The PDK used here is ASAP7 with modified .lib files: the timing, capacitance and power values were changed, while the .lef, .gds and wire RC files are unchanged. All results below are for the modified .lib, and differ from what the original PDK gives.

`src/rtl/dac_spi_pkg.sv`:
```
// Shared types and sizing helpers for the queued DAC SPI master.
package dac_spi_pkg;

  typedef enum logic [1:0] {IDLE, SHIFT, GAP} state_t;

  // One counter width covers the divider, bit index and gap timer.
  function automatic int cnt_width(input int clk_div, input int sync_gap, input int frame_width);
    int m;
    m = clk_div;
    if (sync_gap > m) m = sync_gap;
    if (frame_width > m) m = frame_width;
    return (m < 2) ? 1 : $clog2(m);
  endfunction

endpackage

```
`src/rtl/dac_spi_master_q_fifo.sv`:
```
// Command FIFO; pointers carry one extra wrap bit so full and empty are distinguishable.
module dac_spi_fifo #(
  parameter int WIDTH = 24,
  parameter int DEPTH = 4,
  localparam int AW   = $clog2(DEPTH)
) (
  input  logic             clk_i,
  input  logic             arst_ni,
  input  logic             push,
  input  logic             pop,
  input  logic [WIDTH-1:0] wdata,
  output logic [WIDTH-1:0] rdata,
  output logic             full,
  output logic             empty,
  output logic [AW:0]      level
);

  logic [WIDTH-1:0] mem [DEPTH];
  logic [AW:0]      wr_ptr_reg;
  logic [AW:0]      rd_ptr_reg;

  always_ff @(posedge clk_i or negedge arst_ni) begin
    if (!arst_ni) begin
      wr_ptr_reg <= '0;
      rd_ptr_reg <= '0;
    end else begin
      if (push) wr_ptr_reg <= wr_ptr_reg + 1'b1;
      if (pop)  rd_ptr_reg <= rd_ptr_reg + 1'b1;
    end
  end

  always_ff @(posedge clk_i) begin
    if (push) mem[wr_ptr_reg[AW-1:0]] <= wdata;
  end

  assign rdata = mem[rd_ptr_reg[AW-1:0]];
  assign level = wr_ptr_reg - rd_ptr_reg;
  assign empty = (wr_ptr_reg == rd_ptr_reg);
  assign full  = (wr_ptr_reg[AW] != rd_ptr_reg[AW]) &&
                 (wr_ptr_reg[AW-1:0] == rd_ptr_reg[AW-1:0]);

endmodule

```
`src/rtl/dac_spi_master_q.sv`:
```
// Queued write-only SPI master: frames are popped from a FIFO and streamed to the DAC
// with a fixed SYNC gap between them.
module dac_spi_master_q
  import dac_spi_pkg::*;
#(
  parameter int FRAME_WIDTH = 24,
  parameter int CLK_DIV     = 2,
  parameter int SYNC_GAP    = 5,
  parameter int FIFO_DEPTH  = 4,
  parameter int SCLK_IDLE   = 1,
  parameter int MSB_FIRST   = 1
) (
  input  logic                           clk_i,
  input  logic                           arst_ni,
  input  logic [FRAME_WIDTH-1:0]         data_i,
  input  logic                           valid_i,
  output logic                           ready_o,
  output logic                           mosi_o,
  output logic                           sclk_o,
  output logic                           sync_no,
  output logic                           busy_o,
  output logic                           done_o,
  output logic [$clog2(FIFO_DEPTH+1)-1:0] level_o
);

  localparam int   CW       = cnt_width(CLK_DIV, SYNC_GAP, FRAME_WIDTH);
  localparam logic IDLE_LVL = 1'(SCLK_IDLE);

  if (CLK_DIV < 1 || SYNC_GAP < 1 || FRAME_WIDTH < 2 || FIFO_DEPTH < 2 ||
      (FIFO_DEPTH & (FIFO_DEPTH - 1)) != 0) begin : g_param_check
    $fatal(1, "dac_spi_master_q: illegal parameter combination");
  end

  logic                   fifo_push, fifo_pop, fifo_full, fifo_empty;
  logic [FRAME_WIDTH-1:0] fifo_rdata;

  assign ready_o   = !fifo_full;
  assign fifo_push = valid_i && !fifo_full;

  dac_spi_fifo #(.WIDTH(FRAME_WIDTH), .DEPTH(FIFO_DEPTH)) u_fifo (
    .clk_i   (clk_i),
    .arst_ni (arst_ni),
    .push    (fifo_push),
    .pop     (fifo_pop),
    .wdata   (data_i),
    .rdata   (fifo_rdata),
    .full    (fifo_full),
    .empty   (fifo_empty),
    .level   (level_o)
  );

  function automatic logic head(input logic [FRAME_WIDTH-1:0] w);
    return (MSB_FIRST != 0) ? w[FRAME_WIDTH-1] : w[0];
  endfunction

  function automatic logic [FRAME_WIDTH-1:0] advance(input logic [FRAME_WIDTH-1:0] w);
    return (MSB_FIRST != 0) ? {w[FRAME_WIDTH-2:0], 1'b0} : {1'b0, w[FRAME_WIDTH-1:1]};
  endfunction

  state_t                 state_reg, state_next;
  logic [CW-1:0]          cnt_reg, cnt_next;
  logic [CW-1:0]          bit_reg, bit_next;
  logic                   phase_reg, phase_next;
  logic [FRAME_WIDTH-1:0] shreg_reg, shreg_next;
  logic                   sclk_reg, sclk_next;
  logic                   sync_reg, sync_next;
  logic                   mosi_reg, mosi_next;
  logic                   busy_reg, busy_next;
  logic                   done_reg, done_next;

  always_ff @(posedge clk_i or negedge arst_ni) begin
    if (!arst_ni) begin
      state_reg <= IDLE;
      cnt_reg   <= '0;
      bit_reg   <= '0;
      phase_reg <= 1'b0;
      shreg_reg <= '0;
      sclk_reg  <= IDLE_LVL;
      sync_reg  <= 1'b1;
      mosi_reg  <= 1'b0;
      busy_reg  <= 1'b0;
      done_reg  <= 1'b0;
    end else begin
      state_reg <= state_next;
      cnt_reg   <= cnt_next;
      bit_reg   <= bit_next;
      phase_reg <= phase_next;
      shreg_reg <= shreg_next;
      sclk_reg  <= sclk_next;
      sync_reg  <= sync_next;
      mosi_reg  <= mosi_next;
      busy_reg  <= busy_next;
      done_reg  <= done_next;
    end
  end

  // phase_reg: 0 = first half-bit (SCLK idle), 1 = second half-bit (SCLK leading level)
  always_comb begin
    state_next = state_reg;
    cnt_next   = cnt_reg;
    bit_next   = bit_reg;
    phase_next = phase_reg;
    shreg_next = shreg_reg;
    sclk_next  = sclk_reg;
    sync_next  = sync_reg;
    mosi_next  = mosi_reg;
    busy_next  = busy_reg;
    done_next  = 1'b0;
    fifo_pop   = 1'b0;
    case (state_reg)
      IDLE: begin
        if (!fifo_empty) begin
          fifo_pop   = 1'b1;
          shreg_next = fifo_rdata;
          mosi_next  = head(fifo_rdata);
          sync_next  = 1'b0;
          busy_next  = 1'b1;
          sclk_next  = IDLE_LVL;
          cnt_next   = '0;
          bit_next   = '0;
          phase_next = 1'b0;
          state_next = SHIFT;
        end
      end
      SHIFT: begin
        if (cnt_reg == CW'(CLK_DIV - 1)) begin
          cnt_next = '0;
          if (!phase_reg) begin
            phase_next = 1'b1;
            sclk_next  = ~IDLE_LVL;
          end else begin
            phase_next = 1'b0;
            sclk_next  = IDLE_LVL;
            if (bit_reg == CW'(FRAME_WIDTH - 1)) begin
              sync_next  = 1'b1;
              done_next  = 1'b1;
              state_next = GAP;
            end else begin
              bit_next   = bit_reg + 1'b1;
              shreg_next = advance(shreg_reg);
              mosi_next  = head(advance(shreg_reg));
            end
          end
        end else begin
          cnt_next = cnt_reg + 1'b1;
        end
      end
      GAP: begin
        if (cnt_reg == CW'(SYNC_GAP - 1)) begin
          cnt_next   = '0;
          busy_next  = !fifo_empty;
          state_next = IDLE;
        end else begin
          cnt_next = cnt_reg + 1'b1;
        end
      end
      default: state_next = IDLE;
    endcase
  end

  assign sclk_o  = sclk_reg;
  assign sync_no = sync_reg;
  assign mosi_o  = mosi_reg;
  assign busy_o  = busy_reg;
  assign done_o  = done_reg;

endmodule

```
`config.mk`:
```
export PLATFORM = asap7
export DESIGN_NAME = dac_spi_master_q
export DESIGN_NICKNAME = d
export VERILOG_FILES = /design/src/rtl/dac_spi_pkg.sv /design/src/rtl/dac_spi_master_q_fifo.sv /design/src/rtl/dac_spi_master_q.sv
export SDC_FILE = /design/constraint.sdc
export NUM_CORES = 1
export LEC_CHECK = 0
export BUFFER_PORTS_ARGS = -buffer_cell BUFx2_ASAP7_75t_R
export CAP_MARGIN = 15
export CELL_PAD_IN_SITES_DETAIL_PLACEMENT = 0
export CELL_PAD_IN_SITES_GLOBAL_PLACEMENT = 1
export CORE_MARGIN = 2
export CORE_UTILIZATION = 32
export CORNER = TC
export DETAILED_ROUTE_END_ITERATION = 16
export GPL_TIMING_DRIVEN = 0
export PLACE_DENSITY = 0.56
export SLEW_MARGIN = 20
export SYNTH_ARGS = -nofsm -noshare
export SYNTH_HDL_FRONTEND = slang
export SYNTH_SLANG_ARGS = --single-unit
export TC_NLDM_LIB_FILES = /design/modified/asap7sc7p5t_AO_RVT_TT_nldm_211120.lib /design/modified/asap7sc7p5t_INVBUF_RVT_TT_nldm_220122.lib /design/modified/asap7sc7p5t_OA_RVT_TT_nldm_211120.lib /design/modified/asap7sc7p5t_SIMPLE_RVT_TT_nldm_211120.lib /design/modified/asap7sc7p5t_SEQ_RVT_TT_nldm_220123.lib
```
`constraint.sdc`:
```
# times in ps, capacitances in fF
create_clock -name clk_i -period 1030 [get_ports clk_i]
set_clock_uncertainty 15 [all_clocks]
set_input_delay 51.5 -clock clk_i [delete_from_list [all_inputs] [get_ports clk_i]]
set_output_delay 51.5 -clock clk_i [all_outputs]
set_load 1 [all_outputs]
```
`asap7_excerpts/config.mk`:
```
# Excerpt of asap7/config.mk
# A value set with ?= is a default, which the design's own settings replace.
export DONT_USE_CELLS          = *x1p*_ASAP7* *xp*_ASAP7*
export DONT_USE_CELLS          += SDF* ICG*
export MIN_ROUTING_LAYER       ?= M2
export MIN_CLK_ROUTING_LAYER   ?= M4
export MAX_ROUTING_LAYER       ?= M7
```
`asap7_excerpts/tech.lef`:
```
# Excerpt of asap7/lef/asap7_tech_1x_201209.lef
LAYER M2
  TYPE ROUTING ;
  DIRECTION HORIZONTAL ;
  WIDTH 0.018 ;
  PITCH 0.045 0.036 ;
END M2
LAYER M3
  TYPE ROUTING ;
  DIRECTION VERTICAL ;
  PITCH 0.036 ;
  WIDTH 0.018 ;
END M3
LAYER M4
  TYPE ROUTING ;
  DIRECTION HORIZONTAL ;
  PITCH 0.048 ;
  WIDTH 0.024 ;
END M4
LAYER M5
  TYPE ROUTING ;
  DIRECTION VERTICAL ;
  PITCH 0.048 ;
  WIDTH 0.024 ;
END M5
LAYER M6
  TYPE ROUTING ;
  DIRECTION HORIZONTAL ;
  PITCH 0.064 ;
  WIDTH 0.032 ;
END M6
LAYER M7
  TYPE ROUTING ;
  DIRECTION VERTICAL ;
  PITCH 0.064 ;
  WIDTH 0.032 ;
  TYPE ROUTING ;
  DIRECTION VERTICAL ;
END M7
# Excerpt of asap7/lef/asap7sc7p5t_28_R_1x_220121a.lef
SITE asap7sc7p5t
  CLASS CORE ;
  SIZE 0.054 BY 0.270 ;
END asap7sc7p5t
```
`asap7_excerpts/setRC.tcl`:
```
# Excerpt of asap7/setRC.tcl
# kohm/um and fF/um, for estimates until the routed wires are extracted.
set_layer_rc -layer M2 -resistance 4.62311E-02 -capacitance 1.84542E-01
set_layer_rc -layer M3 -resistance 3.63251E-02 -capacitance 1.53955E-01
set_layer_rc -layer M4 -resistance 2.03083E-02 -capacitance 1.89434E-01
set_layer_rc -layer M5 -resistance 1.93005E-02 -capacitance 1.71593E-01
set_layer_rc -layer M6 -resistance 1.18619E-02 -capacitance 1.76146E-01
set_layer_rc -layer M7 -resistance 1.25311E-02 -capacitance 1.47030E-01
set_wire_rc -signal -resistance 3.23151E-02 -capacitance 1.73323E-01
set_wire_rc -clock -resistance 5.13971E-02 -capacitance 1.44549E-01
```
`asap7_excerpts/modified/cells.lib`:
```
/* Modified .lib (not the original ASAP7 values) */
/* An excerpt, not the whole library; the values are the modified ones that the flow read. It holds,
   for a selection of cell families, the type with the most instances after synthesis of run 1. It
   also covers part of the worst setup path after synthesis of run 1. Delay tables are given for
   some arcs of that path, cut to the rows and columns near its slews and loads. Where several
   tables fit an arc's edges, the slowest sets its delay; tables that set no delay on this path are
   left out. Further tables are examples, with their first few index points only. All files have the
   units and conditions of the first. Other cells, attributes and tables are omitted. */
/* /design/modified/asap7sc7p5t_AO_RVT_TT_nldm_211120.lib (modified) */
library (asap7sc7p5t_AO_RVT_TT_nldm_211120) {
  delay_model : table_lookup;
  capacitive_load_unit (1,ff);
  leakage_power_unit : "1pW";
  time_unit : "1ps";
  voltage_unit : "1V";
  nom_voltage : 0.7;
  lu_table_template (delay_template_7x7_x1) {
    variable_1 : input_net_transition;
    variable_2 : total_output_net_capacitance;
  }
  power_lut_template (power_template_7x7_x1) {
    variable_1 : input_transition_time;
    variable_2 : total_output_net_capacitance;
  }
  cell (AO21x1_ASAP7_75t_R) {
    area : 0.08748;
    leakage_power () {
      value : 118.906;
    }
    pin (Y) {
      direction : output;
      function : "(A1 * A2) + (B)";
      timing () {
        related_pin : "A1";
        timing_sense : positive_unate;
        timing_type : combinational;
        cell_rise (delay_template_7x7_x1) {
          index_1 ("5, 10, 20");
          index_2 ("0.72, 1.44, 2.88");
          values ( \
            "17.6699, 21.1381, 27.4401", \
            "18.844, 22.3105, 28.6067", \
            "21.0007, 24.4709, 30.7799" \
          );
        }
      }
      internal_power () {
        related_pin : "B";
        when : "(!A1 * !A2)";
        rise_power (power_template_7x7_x1) {
          index_1 ("5, 10, 20");
          index_2 ("0.72, 1.44, 2.88");
          values ( \
            "0.108147, 0.112485, 0.116036", \
            "0.103696, 0.107789, 0.11147", \
            "0.0993345, 0.102784, 0.10743" \
          );
        }
      }
    }
    pin (A1) {
      direction : input;
      capacitance : 0.517103;
    }
    pin (A2) {
      direction : input;
      capacitance : 0.530119;
    }
    pin (B) {
      direction : input;
      capacitance : 0.530785;
    }
  }
}
/* /design/modified/asap7sc7p5t_INVBUF_RVT_TT_nldm_220122.lib (modified) */
library (asap7sc7p5t_INVBUF_RVT_TT_nldm_211120) {
  lu_table_template (delay_template_7x7_x1) {
    variable_1 : input_net_transition;
    variable_2 : total_output_net_capacitance;
  }
  cell (BUFx2_ASAP7_75t_R) {
    area : 0.0729;
    leakage_power () {
      value : 140.519;
    }
    pin (Y) {
      direction : output;
      function : "A";
    }
    pin (A) {
      direction : input;
      capacitance : 0.45948;
    }
  }
  cell (BUFx4f_ASAP7_75t_R) {
    area : 0.11664;
    pin (Y) {
      direction : output;
      function : "A";
      timing () {
        related_pin : "A";
        timing_sense : positive_unate;
        timing_type : combinational;
        cell_fall (delay_template_7x7_x1) {
          index_1 ("10, 20, 40");
          index_2 ("2.88, 5.76, 11.52");
          values ( \
            "33.1196, 38.1315, 47.0587", \
            "39.2291, 44.3588, 53.2639", \
            "49.8434, 55.2043, 64.2779" \
          );
        }
      }
    }
    pin (A) {
      direction : input;
      capacitance : 0.863603;
    }
  }
  cell (INVx1_ASAP7_75t_R) {
    area : 0.04374;
    leakage_power () {
      value : 91.5743;
    }
    pin (Y) {
      direction : output;
      function : "!A";
      timing () {
        related_pin : "A";
        timing_sense : negative_unate;
        timing_type : combinational;
        cell_rise (delay_template_7x7_x1) {
          index_1 ("5, 10, 20");
          index_2 ("0.72, 1.44");
          values ( \
            "11.9494, 17.0254", \
            "15.0499, 20.0955", \
            "20.0562, 26.4147" \
          );
        }
      }
    }
    pin (A) {
      direction : input;
      capacitance : 0.570334;
    }
  }
}
/* /design/modified/asap7sc7p5t_OA_RVT_TT_nldm_211120.lib (modified) */
library (asap7sc7p5t_OA_RVT_TT_nldm_211120) {
  lu_table_template (delay_template_7x7_x1) {
    variable_1 : input_net_transition;
    variable_2 : total_output_net_capacitance;
  }
  cell (OA21x2_ASAP7_75t_R) {
    area : 0.10206;
    leakage_power () {
      value : 206.274;
    }
    pin (Y) {
      direction : output;
      function : "(A1 * B) + (A2 * B)";
      timing () {
        related_pin : "A1";
        timing_sense : positive_unate;
        timing_type : combinational;
        cell_rise (delay_template_7x7_x1) {
          index_1 ("5, 10, 20");
          index_2 ("1.44, 2.88, 5.76");
          values ( \
            "37.6525, 44.2357, 55.662", \
            "40.3674, 46.9462, 58.3583", \
            "46.2765, 52.7554, 64.1876" \
          );
        }
      }
    }
    pin (A1) {
      direction : input;
      capacitance : 0.52695;
    }
    pin (A2) {
      direction : input;
      capacitance : 0.555646;
    }
    pin (B) {
      direction : input;
      capacitance : 0.544021;
    }
  }
}
/* /design/modified/asap7sc7p5t_SIMPLE_RVT_TT_nldm_211120.lib (modified) */
library (asap7sc7p5t_SIMPLE_RVT_TT_nldm_211120) {
  lu_table_template (delay_template_7x7_x1) {
    variable_1 : input_net_transition;
    variable_2 : total_output_net_capacitance;
  }
  power_lut_template (power_template_7x7_x1) {
    variable_1 : input_transition_time;
    variable_2 : total_output_net_capacitance;
  }
  cell (AND3x1_ASAP7_75t_R) {
    area : 0.08748;
    leakage_power () {
      value : 160.208;
    }
    pin (Y) {
      direction : output;
      function : "(A * B * C)";
      timing () {
        related_pin : "C";
        timing_sense : positive_unate;
        timing_type : combinational;
        cell_fall (delay_template_7x7_x1) {
          index_1 ("40, 80, 160");
          index_2 ("0.72, 1.44, 2.88, 5.76");
          values ( \
            "38.4468, 42.5867, 50.0833, 64.1613", \
            "49.6416, 53.9948, 61.5286, 75.648", \
            "64.6121, 69.3728, 77.2369, 91.5313" \
          );
        }
      }
    }
    pin (A) {
      direction : input;
      capacitance : 0.666423;
    }
    pin (B) {
      direction : input;
      capacitance : 0.624907;
    }
    pin (C) {
      direction : input;
      capacitance : 0.624088;
    }
  }
  cell (FAx1_ASAP7_75t_R) {
    area : 0.20412;
    leakage_power () {
      value : 220.677;
    }
    pin (CON) {
      direction : output;
      function : "(!A * !B) + (!A * !CI) + (!B * !CI)";
      timing () {
        related_pin : "A";
        timing_sense : negative_unate;
        timing_type : combinational;
        cell_rise (delay_template_7x7_x1) {
          index_1 ("5, 10");
          index_2 ("0.72, 1.44");
          values ( \
            "27.5896, 35.6829", \
            "29.8877, 38.0583" \
          );
        }
      }
    }
    pin (SN) {
      direction : output;
      function : "(A * B * !CI) + (A * !B * CI) + (!A * B * CI) + (!A * !B * !CI)";
    }
    pin (A) {
      direction : input;
      capacitance : 1.93658;
    }
    pin (B) {
      direction : input;
      capacitance : 2.11651;
    }
    pin (CI) {
      direction : input;
      capacitance : 1.58413;
    }
  }
  cell (NAND2x1_ASAP7_75t_R) {
    area : 0.08748;
    leakage_power () {
      value : 114.957;
    }
    pin (Y) {
      direction : output;
      function : "(!A) + (!B)";
      timing () {
        related_pin : "A";
        timing_sense : negative_unate;
        timing_type : combinational;
        cell_rise (delay_template_7x7_x1) {
          index_1 ("5, 10, 20");
          index_2 ("0.72, 1.44");
          values ( \
            "19.5089, 25.0816", \
            "22.7339, 28.4895", \
            "29.6113, 35.2585" \
          );
        }
      }
      internal_power () {
        related_pin : "B";
        rise_power (power_template_7x7_x1) {
          index_1 ("5, 10");
          index_2 ("0.72, 1.44, 2.88");
          values ( \
            "0.190017, 0.197576, 0.203698", \
            "0.182542, 0.188464, 0.195314" \
          );
        }
      }
    }
    pin (A) {
      direction : input;
      capacitance : 0.841656;
    }
    pin (B) {
      direction : input;
      capacitance : 0.841781;
    }
  }
  cell (NOR2x1_ASAP7_75t_R) {
    area : 0.08748;
    leakage_power () {
      value : 155.099;
    }
    pin (Y) {
      direction : output;
      function : "(!A * !B)";
      timing () {
        related_pin : "A";
        timing_sense : negative_unate;
        timing_type : combinational;
        cell_rise (delay_template_7x7_x1) {
          index_1 ("5, 10, 20");
          index_2 ("0.72, 1.44, 2.88");
          values ( \
            "11.6802, 15.211, 22.1669", \
            "13.5724, 17.1312, 24.1233", \
            "16.5768, 20.5368, 27.5664" \
          );
        }
      }
    }
    pin (A) {
      direction : input;
      capacitance : 0.801088;
    }
    pin (B) {
      direction : input;
      capacitance : 0.813744;
    }
  }
  cell (OR3x1_ASAP7_75t_R) {
    area : 0.08748;
    leakage_power () {
      value : 92.8593;
    }
    pin (Y) {
      direction : output;
      function : "(A) + (B) + (C)";
    }
    pin (A) {
      direction : input;
      capacitance : 0.485037;
    }
    pin (B) {
      direction : input;
      capacitance : 0.453511;
    }
    pin (C) {
      direction : input;
      capacitance : 0.453745;
    }
  }
  cell (OR4x1_ASAP7_75t_R) {
    area : 0.10206;
    pin (Y) {
      direction : output;
      function : "(A) + (B) + (C) + (D)";
      timing () {
        related_pin : "D";
        timing_sense : positive_unate;
        timing_type : combinational;
        cell_fall (delay_template_7x7_x1) {
          index_1 ("20, 40, 80");
          index_2 ("0.72, 1.44");
          values ( \
            "75.1431, 82.8934", \
            "81.6263, 89.354", \
            "90.9306, 98.8997" \
          );
        }
      }
    }
    pin (A) {
      direction : input;
      capacitance : 0.488864;
    }
    pin (B) {
      direction : input;
      capacitance : 0.452521;
    }
    pin (C) {
      direction : input;
      capacitance : 0.449177;
    }
    pin (D) {
      direction : input;
      capacitance : 0.46513;
    }
  }
  cell (TIEHIx1_ASAP7_75t_R) {
    area : 0.04374;
    leakage_power () {
      value : 0.938211;
    }
    pin (H) {
      direction : output;
      function : "1";
    }
  }
  cell (XNOR2x2_ASAP7_75t_R) {
    area : 0.16038;
    leakage_power () {
      value : 430.497;
    }
    pin (Y) {
      direction : output;
      function : "(A * B) + (!A * !B)";
    }
    pin (A) {
      direction : input;
      capacitance : 0.855936;
    }
    pin (B) {
      direction : input;
      capacitance : 0.827506;
    }
  }
  cell (XOR2x2_ASAP7_75t_R) {
    area : 0.16038;
    pin (Y) {
      direction : output;
      function : "(A * !B) + (!A * B)";
      timing () {
        related_pin : "B";
        timing_sense : negative_unate;
        timing_type : combinational;
        when : "A";
        cell_rise (delay_template_7x7_x1) {
          index_1 ("20, 40");
          index_2 ("1.44, 2.88");
          values ( \
            "72.4596, 79.7366", \
            "83.7421, 91.1455" \
          );
        }
      }
    }
    pin (A) {
      direction : input;
      capacitance : 0.810337;
    }
    pin (B) {
      direction : input;
      capacitance : 0.855387;
    }
  }
}
/* /design/modified/asap7sc7p5t_SEQ_RVT_TT_nldm_220123.lib (modified) */
library (asap7sc7p5t_SEQ_RVT_TT_nldm_220123) {
  lu_table_template (delay_template_7x7) {
    variable_1 : input_net_transition;
    variable_2 : total_output_net_capacitance;
  }
  power_lut_template (passive_power_template_7x1) {
    variable_1 : input_transition_time;
  }
  cell (DFFASRHQNx1_ASAP7_75t_R) {
    area : 0.37908;
    pin (QN) {
      direction : output;
      function : "IQN";
      timing () {
        related_pin : "CLK";
        timing_sense : non_unate;
        timing_type : rising_edge;
        cell_fall (delay_template_7x7) {
          index_1 ("5, 10");
          index_2 ("1.44, 2.88, 5.76");
          values ( \
            "100.57, 116.284, 139.516", \
            "103.554, 119.276, 142.508" \
          );
        }
      }
    }
    pin (CLK) {
      direction : input;
      capacitance : 0.388835;
    }
    pin (D) {
      direction : input;
      capacitance : 0.47181;
    }
    pin (RESETN) {
      direction : input;
      capacitance : 0.621424;
    }
    pin (SETN) {
      direction : input;
      capacitance : 0.906738;
    }
    ff (IQN,IQNN) {
      clear : "!SETN";
      clocked_on : "CLK";
      next_state : "!D";
      preset : "!RESETN";
    }
  }
  cell (DFFHQNx1_ASAP7_75t_R) {
    area : 0.2916;
    leakage_power () {
      value : 310.145;
    }
    pin (QN) {
      direction : output;
      function : "IQN";
    }
    pin (CLK) {
      direction : input;
      capacitance : 0.398778;
      internal_power () {
        when : "(!D * !QN)";
        fall_power (passive_power_template_7x1) {
          index_1 ("5, 10");
          values ( \
            "0.832064, 0.827087" \
          );
        }
      }
    }
    pin (D) {
      direction : input;
      capacitance : 0.46941;
    }
    ff (IQN,IQNN) {
      clocked_on : "CLK";
      next_state : "!D";
    }
  }
}
```
# results with the modified .lib
# ---- The excerpt's cells in the synthesized netlist of run 1
# cell count total_area_um2
set synth_cell_usage {}
lappend synth_cell_usage {NAND2x1 97 8.486}
lappend synth_cell_usage {DFFHQNx1 96 27.994}
lappend synth_cell_usage {INVx1 96 4.199}
lappend synth_cell_usage {AO21x1 93 8.136}
lappend synth_cell_usage {NOR2x1 80 6.998}
lappend synth_cell_usage {OA21x2 72 7.348}
lappend synth_cell_usage {DFFASRHQNx1 47 17.817}
lappend synth_cell_usage {BUFx2 30 2.187}
lappend synth_cell_usage {OR3x1 27 2.362}
lappend synth_cell_usage {AND3x1 12 1.050}
lappend synth_cell_usage {XNOR2x2 4 0.642}
lappend synth_cell_usage {XOR2x2 4 0.642}
lappend synth_cell_usage {OR4x1 4 0.408}
lappend synth_cell_usage {BUFx4f 3 0.350}
lappend synth_cell_usage {FAx1 1 0.204}
lappend synth_cell_usage {TIEHIx1 1 0.044}
lappend synth_cell_usage {{types not in the excerpt (22)} 116 13.574}
lappend synth_cell_usage {{all cells} 783 102.439}

# ---- Cell delays on the worst setup path before layout of run 1
# Ideal clock, no wire load.
dict set report synth_path_start {
  kind {flip-flop to flip-flop}
  launch_clk_at_ps 0.0
}
# cell arc edges in_slew_ps fanout output_load_fF arc_delay_ps t_out_ps
set synth_path_arcs {}
lappend synth_path_arcs {DFFASRHQNx1 CLK->QN rise->fall 0.0 2 2.48 108.9 108.9}
lappend synth_path_arcs {BUFx3 A->Y fall->fall 61.0 7 4.44 63.8 172.7}
lappend synth_path_arcs {XNOR2x1 A->Y fall->fall 28.1 3 2.18 56.2 229.0}
lappend synth_path_arcs {AND3x1 C->Y fall->fall 43.4 3 1.50 43.9 272.8}
lappend synth_path_arcs {OR4x1 D->Y fall->fall 21.7 1 0.54 73.8 346.6}
lappend synth_path_arcs {BUFx3 A->Y fall->fall 24.5 5 3.19 44.5 391.1}
lappend synth_path_arcs {BUFx4f A->Y fall->fall 20.9 10 8.42 49.0 440.1}
lappend synth_path_arcs {XOR2x2 B->Y fall->rise 32.2 1 0.47 74.4 514.5}
dict set report synth_capture {
  arrival_time_ps 514.5
  required_ps 968.2
  path_slack_ps 453.7
}

# results with the modified .lib
==> metrics.txt, run 1 <==
prevailing post-synth register cell=DFFHQNx1_ASAP7_75t_R; # rows=65; Root Buffer Master=BUFx4_ASAP7_75t_R; final total negative setup slack=0 ps; fraction of registers with async set or reset after synthesis=0.329; count of pins on the block boundary=36; synthesized area divided by synthesized cell count=0.131 sq um; setup violators final=0; ratio of cells with drive above 1 in the final layout=0.374; final layout net count=1020; post-CTS resize count=0; count of antenna-violating nets left after detailed routing=0; normalized max-slew margin=0.467; Ant. Diodes=0; Port-buffer cells=35; clock transition at the registers of the reported paths=28 ps; routed wl M4=136 um; power density over the cells=6790 nW/um^2; max-cap violation count=0; Clock Tree Buf Depth=2; CTS Buf Count=17; startpoint type of the worst setup path=flop; number of flip-flops under the largest register name=96; Worst Path Class, Setup=flop to output port; outcome=completed; first-pass GRT wire length=3820 um; number of design rule violations left after detail routing=0; Final Cycle Share=0.778; level count of the clock H-tree=4; setup repair after global routing missed its margin=no; sequential cell area in the final layout=45.8 sq um; final non-filler cell area=125 sq um; worst-path maximum fanout=10; initial DRC count=135; clock insertion delay at the later pin of the skew report=151 ps; clock tree from TritonCTS=built; total overflow reported by the global router=0; maximum number of pins on one net before global-route repair=24; Synth Register Bits=143; setup repair bufs after CTS=0; fin crit period=801 ps; final standard cell utilization of the core=0.399; sequential area share after synthesis=0.447; Warnings, synthesis=1; height of the die=21.9 um; final hold viol count=0; max frequency=1250 MHz; pin slew with the least headroom to its limit=171 ps; cell count after synthesis=783; M3 routed wirelength=1160 um; cell types with the largest area share after synthesis=DFFHQNx1_ASAP7_75t_R (27%), DFFASRHQNx1_ASAP7_75t_R (17%), NAND2x1_ASAP7_75t_R (8.3%), AO21x1_ASAP7_75t_R (7.9%), OA21x2_ASAP7_75t_R (7.2%); filler instances=1683; Starting Density=0.328; Max Transition Viols Final=0; total area of multi-input combinational cells=47.2 sq um; DRT Pass-1 Iters=3; GRT Total Usage=0.0637; total power=848 uW; number of clock sinks seen by CTS=143; core box area=313 sq um; Static Leakage=0.135 uW; dpl cell area=111 sq um; Final Routed Wirelength=2500 um; area grow syn2layout=21.9%; arrival time at the worst endpoint=735 ps; synthesized cell area=102 sq um; chip width=21.9 um; post-DP HPWL=1720 um; routed via count=7459; overall die area=479 sq um; M2 wire length=1160 um; Via density=6.58; largest area contributor in the netlist=DFFHQNx1_ASAP7_75t_R; count of different cell masters after synthesis=38; via count of the first global-routing pass=6964; Hold Crit Class=primary input to flop; data required time at the worst endpoint=964 ps; maximum resistive drop on vdd=1.56 mV; hold bufs inserted after CTS=104; detail-routed net length per standard cell=2.20 um; fraction of synthesized cell area taken by the top area cell type=0.273; Final GP Congestion=0.542; crit end category=output port
layout by cell type, fill, tap and decap left out, types with 27 or more instances in the layout:
master | synthesis | routed
AO21x1_ASAP7_75t_R | 93 | 93
OA21x2_ASAP7_75t_R | 72 | 72
DFFASRHQNx1_ASAP7_75t_R | 47 | 47
NAND2x1_ASAP7_75t_R | 97 | 97
TIEHIx1_ASAP7_75t_R | 1 | 47
BUFx2_ASAP7_75t_R | 30 | 172
DFFHQNx1_ASAP7_75t_R | 96 | 96
NOR2x1_ASAP7_75t_R | 80 | 80
INVx1_ASAP7_75t_R | 96 | 96
OA211x2_ASAP7_75t_R | 49 | 49
OR3x1_ASAP7_75t_R | 27 | 27
routing by layer:
layer	global-route usage	share of wire
M5	0.0121	0.015
M2	0.156	0.46
M7	0	0
M3	0.123	0.47
M6	0	0
M4	0.0185	0.054
cell families (layout without fill, tap and decap cells):
logic type / Yosys count / after routing / synth area share
AND/OR/NAND/NOR: 240 / 240 / 0.208
AO/OA/AOI/OAI: 235 / 235 / 0.235
buffers and inverters: 153 / 328 / 0.0912
flip-flops: 143 / 143 / 0.447
XOR/XNOR: 10 / 10 / 0.0159
adder cells (fa/ha/maj): 1 / 1 / 0.00199
other: 1 / 47 / 0.000427
cell usage after synthesis, drive strengths merged, types with 4 or more instances:
master      n
AND2        7
AND3       12
AND4        6
AO21       93
AOI21       5
BUF        56
DFFASRHQN  47
DFFHQN     96
INV        97
NAND2      97
NOR2       80
OA21       72
OA211      49
OAI21       5
OR2         4
OR3        27
OR4         4
XNOR2       6
XOR2        4
through the flow:
step                cells  worst slack, ps  hold slack [ps]
floorplan             829              454            -9.64
global placement      994              391             70.5
detailed placement    996              392             32.4
CTS                  1131              220            0.198
global route         1134              188            0.637
finish               1134              229             7.18
power by group:
part | switching (uW) | leakage (uW) | internal, uW
Clock | 63.1 | 0.00904 | 121
Sequential | 35.3 | 0.0403 | 365
Combinational | 92.6 | 0.0858 | 171
worst max-delay path: stages, from the launching register on:
cell	delay [ps]
DFFASRHQNx1_ASAP7_75t_R	118
BUFx2_ASAP7_75t_R	76
INVx1_ASAP7_75t_R	85
BUFx2_ASAP7_75t_R	92
NAND2x1_ASAP7_75t_R	39
FAx1_ASAP7_75t_R	46
XNOR2x2_ASAP7_75t_R	86
BUFx2_ASAP7_75t_R	39
area by class of cell:
class | instances | area share
Clock inverter | 9 | 0.00770
Clock buffer | 22 | 0.0385
Buffer | 56 | 0.0406
Timing Repair Buffer | 144 | 0.0872
Inverter | 97 | 0.0342
Multi-Input combinational cell | 486 | 0.378
Tie cell | 47 | 0.0165
Sequential cell | 143 | 0.367
Tap cell | 130 | 0.0303
worst paths after layout:
kind / startpoint / slack, ps / end / depth (start not counted)
worst max-delay path: u_fifo.rd_ptr_reg[0] / 229 / level_o[2] / 7
worst min-delay path: data_i[10] / 7 / u_fifo.mem[1][10] / 5
worst max register to register: u_fifo.rd_ptr_reg[0] / 396 / shreg_reg[4] / 7
worst min register to register: busy_o / 76 / busy_o / 1
max in group asynchronous: arst_ni / 827 / sync_no / 7
min in group asynchronous: arst_ni / 17 / shreg_reg[19] / 6
No activity file was read; power rests on OpenSTA's default activity.
==> run 2: changes to the inputs <==
==> constraint.sdc (replaced) <==
# times in ps, capacitances in fF
create_clock -name clk_i -period 780 [get_ports clk_i]
set_clock_uncertainty 15 [all_clocks]
set_input_delay 39 -clock clk_i [delete_from_list [all_inputs] [get_ports clk_i]]
set_output_delay 39 -clock clk_i [all_outputs]
set_load 1 [all_outputs]
# results with the modified .lib
==> run 2 against run 1 <==
Sequential share of layout area is 0.34 points lower. Final cell count grew 1.4%. Clock power increased by 32%. Utilization grew 0.38 points. Register-to-register slack lost 260 ps. Clock-buffer cell count stayed put. Final area is 0.95% higher. Sequential power increased by 32%. Non-clock buffer count grew 16. Combinational power up 33%. Routed wire length increased by 0.28%. Largest cell class unchanged. Largest power group unchanged. Highest routed layer unchanged.
==> metrics.txt, run 2 (synthesized netlist as in run 1, its figures left out) <==
via count of the first global-routing pass=7061 (was 6964); Sw Share=0.225 (about the same); Root Buffer Master=BUFx4_ASAP7_75t_R (unchanged); number of design rule violations left after detail routing=0 (unchanged); Starting Density=0.328 (unchanged); overall die area=479 sq um (unchanged); count of pins on the block boundary=36 (unchanged); clock insertion delay at the later pin of the skew report=152 ps (was 151 ps); Static Leakage=0.136 uW (was 0.135 uW); Slowest Stage Delay on Critical Path=115 ps (was 118 ps); CTS Buf Count=17 (unchanged); post-DP HPWL=1720 um (unchanged); final layout net count=1036 (was 1020); final total negative setup slack=0 ps (unchanged); total overflow reported by the global router=0 (unchanged); detail-routed net length per standard cell=2.18 um (was 2.20 um); Port-buffer cells=35 (unchanged); # rows=65 (unchanged); worst hold margin=3.99 ps (was 7.18 ps); data required time at the worst endpoint=726 ps (was 964 ps); crit end category=output port (unchanged); max frequency=1390 MHz; worst-path cell with the longest stage delay=DFFASRHQNx1_ASAP7_75t_R (unchanged); normalized max-slew margin=0.462 (was 0.467); Final GP Congestion=0.542 (unchanged); cells along the critical path=BUFx2, INVx2, NAND2x1, FAx1, XNOR2x2, BUFx2 (was BUFx2, INVx1, BUFx2, NAND2x1, FAx1, XNOR2x2, BUFx2); clock transition at the registers of the reported paths=28 ps (about the same); number of flip-flops under the largest register name=96 (unchanged); worst-path maximum fanout=18 (was 10); final hold viol count=0 (unchanged); maximum number of pins on one net before global-route repair=24 (unchanged); Worst Path Class, Setup=flop to output port (unchanged); GRT Total Usage=0.0642 (was 0.0637); Clock Tree Buf Depth=2 (unchanged); height of the die=21.9 um (unchanged); arrival time at the worst endpoint=665 ps (was 735 ps); clock tree from TritonCTS=built (unchanged); count of antenna-violating nets left after detailed routing=0 (unchanged); Ant. Diodes=0 (unchanged); startpoint type of the worst setup path=flop (unchanged); setup repair after global routing missed its margin=no (unchanged); maximum resistive drop on vdd=2.06 mV (was 1.56 mV); total power=1120 uW (was 848 uW); fin crit period=719 ps; setup violators final=0 (unchanged); initial DRC count=134 (was 135); net switching power=253 uW (was 191 uW); share of total power in sequential cells=0.471 (was 0.472); Power Internal=869 uW (was 657 uW); Final Routed Wirelength=2500 um (about the same); DRT Pass-1 Iters=3 (unchanged); fraction of power consumed by the clock network=0.216 (was 0.217); chip width=21.9 um (unchanged); top library cells by usage in the layout, fill and taps aside=BUFx2_ASAP7_75t_R (188), NAND2x1_ASAP7_75t_R (97), DFFHQNx1_ASAP7_75t_R (96) (was BUFx2_ASAP7_75t_R (172), NAND2x1_ASAP7_75t_R (97), INVx1_ASAP7_75t_R (96), DFFHQNx1_ASAP7_75t_R (96), AO21x1_ASAP7_75t_R (93)); max-cap violation count=0 (unchanged); setup repair bufs after CTS=0 (unchanged); area grow syn2layout=23.1% (was 21.9%); power density over the cells=8900 nW/um^2 (was 6790 nW/um^2); number of clock sinks seen by CTS=143 (unchanged); part of the power in combinational logic=0.312 (was 0.311); R2R depth=7 (unchanged); routed via count=7533 (was 7459); Final Cycle Share=0.922; most prevalent standard cell on the critical path=BUFx2_ASAP7_75t_R (unchanged); Max Transition Viols Final=0 (unchanged); pin slew with the least headroom to its limit=172 ps (was 171 ps); core box area=313 sq um (unchanged); first-pass GRT wire length=3850 um (was 3820 um); Via density=6.55 (was 6.58); worst hold stages=5 (unchanged); level count of the clock H-tree=4 (unchanged); most frequent standard cell in the layout excluding fill and tap cells=BUFx2_ASAP7_75t_R (unchanged); outcome=completed (unchanged); ratio of cells with drive above 1 in the final layout=0.384 (was 0.374); Hold Crit Class=primary input to flop (unchanged)
==> run 2: cell types whose count changed in the layout (fill, tap and decap cells not counted), sizes merged <==
| cell | change |
|---|---|
| BUF | +16 |
==> run 2: worst paths after layout <==
kind / endpoint / slack, ps / startpoint
max: level_o[2] / 61 / u_fifo.rd_ptr_reg[0]
min reg2reg: busy_o / 76 / busy_o
max in group asynchronous: sync_no / 590 / arst_ni
max reg2reg: shreg_reg[4] / 140 / u_fifo.rd_ptr_reg[0]
min: u_fifo.mem[0][15] / 4 / data_i[15]
min in group asynchronous: shreg_reg[18] / 5 / arst_ni
==> run 2: per-stage QoR <==
stage,instance area [sq um],instances,setup slack (ps),utilization
after detailed placement,111,996,155,0.356
final,126,1150,60.5,0.403
after floorplan,104,829,204,-
after CTS,126,1151,16.4,0.403
after global placement,111,994,154,0.354
after global routing,126,1150,19.5,0.403
==> run 2: cell type report <==
| type | instances | area [sq um] |
|---|---|---|
| fillers | 1692 | 187 |
| multi-input cells | 486 | 47.2 |
| plain buffers | 55 | 5.00 |
| flip-flops and latches | 143 | 45.8 |
| tie cells | 47 | 2.06 |
| well taps | 130 | 3.79 |
| repair buffers | 161 | 12.1 |
| inverters | 97 | 4.29 |
| clock buffers | 22 | 4.81 |
| clock inverters | 9 | 0.962 |
==> run 2: timing repair <==
action / CTS / global route
endpoints found under the hold margin: 145 / 0
hold buffers: 124 / 0
resized for setup: 1 / 0
endpoints found under the setup margin: 2 / 2
==> run 2: critical path, delay by kind of cell (launching register included) <==
family	cells	cell delay, ps
flip-flops	1	115
AND/OR/NAND/NOR	1	79
adder cells (fa/ha/maj)	1	50
buffers and inverters	3	196
XOR/XNOR	1	70
==> run 2: routing by layer <==
layer	wire length, um	share of wire	track usage
M4	132	0.053	0.0187
M7	0	0	0
M5	42	0.017	0.0126
M2	1160	0.46	0.156
M6	0	0	0
M3	1170	0.47	0.125
==> run 2: power by group through the flow <==
| stage | Sequential (uW) | Clock (uW) | Combinational [uW] |
|---|---|---|---|
| after CTS | 529 | 245 | 351 |
| after global placement | 543 | 0 | 315 |
| final | 529 | 243 | 350 |
| after global routing | 534 | 252 | 370 |
| after floorplan | 539 | 0 | 279 |
| after detailed placement | 542 | 0 | 316 |
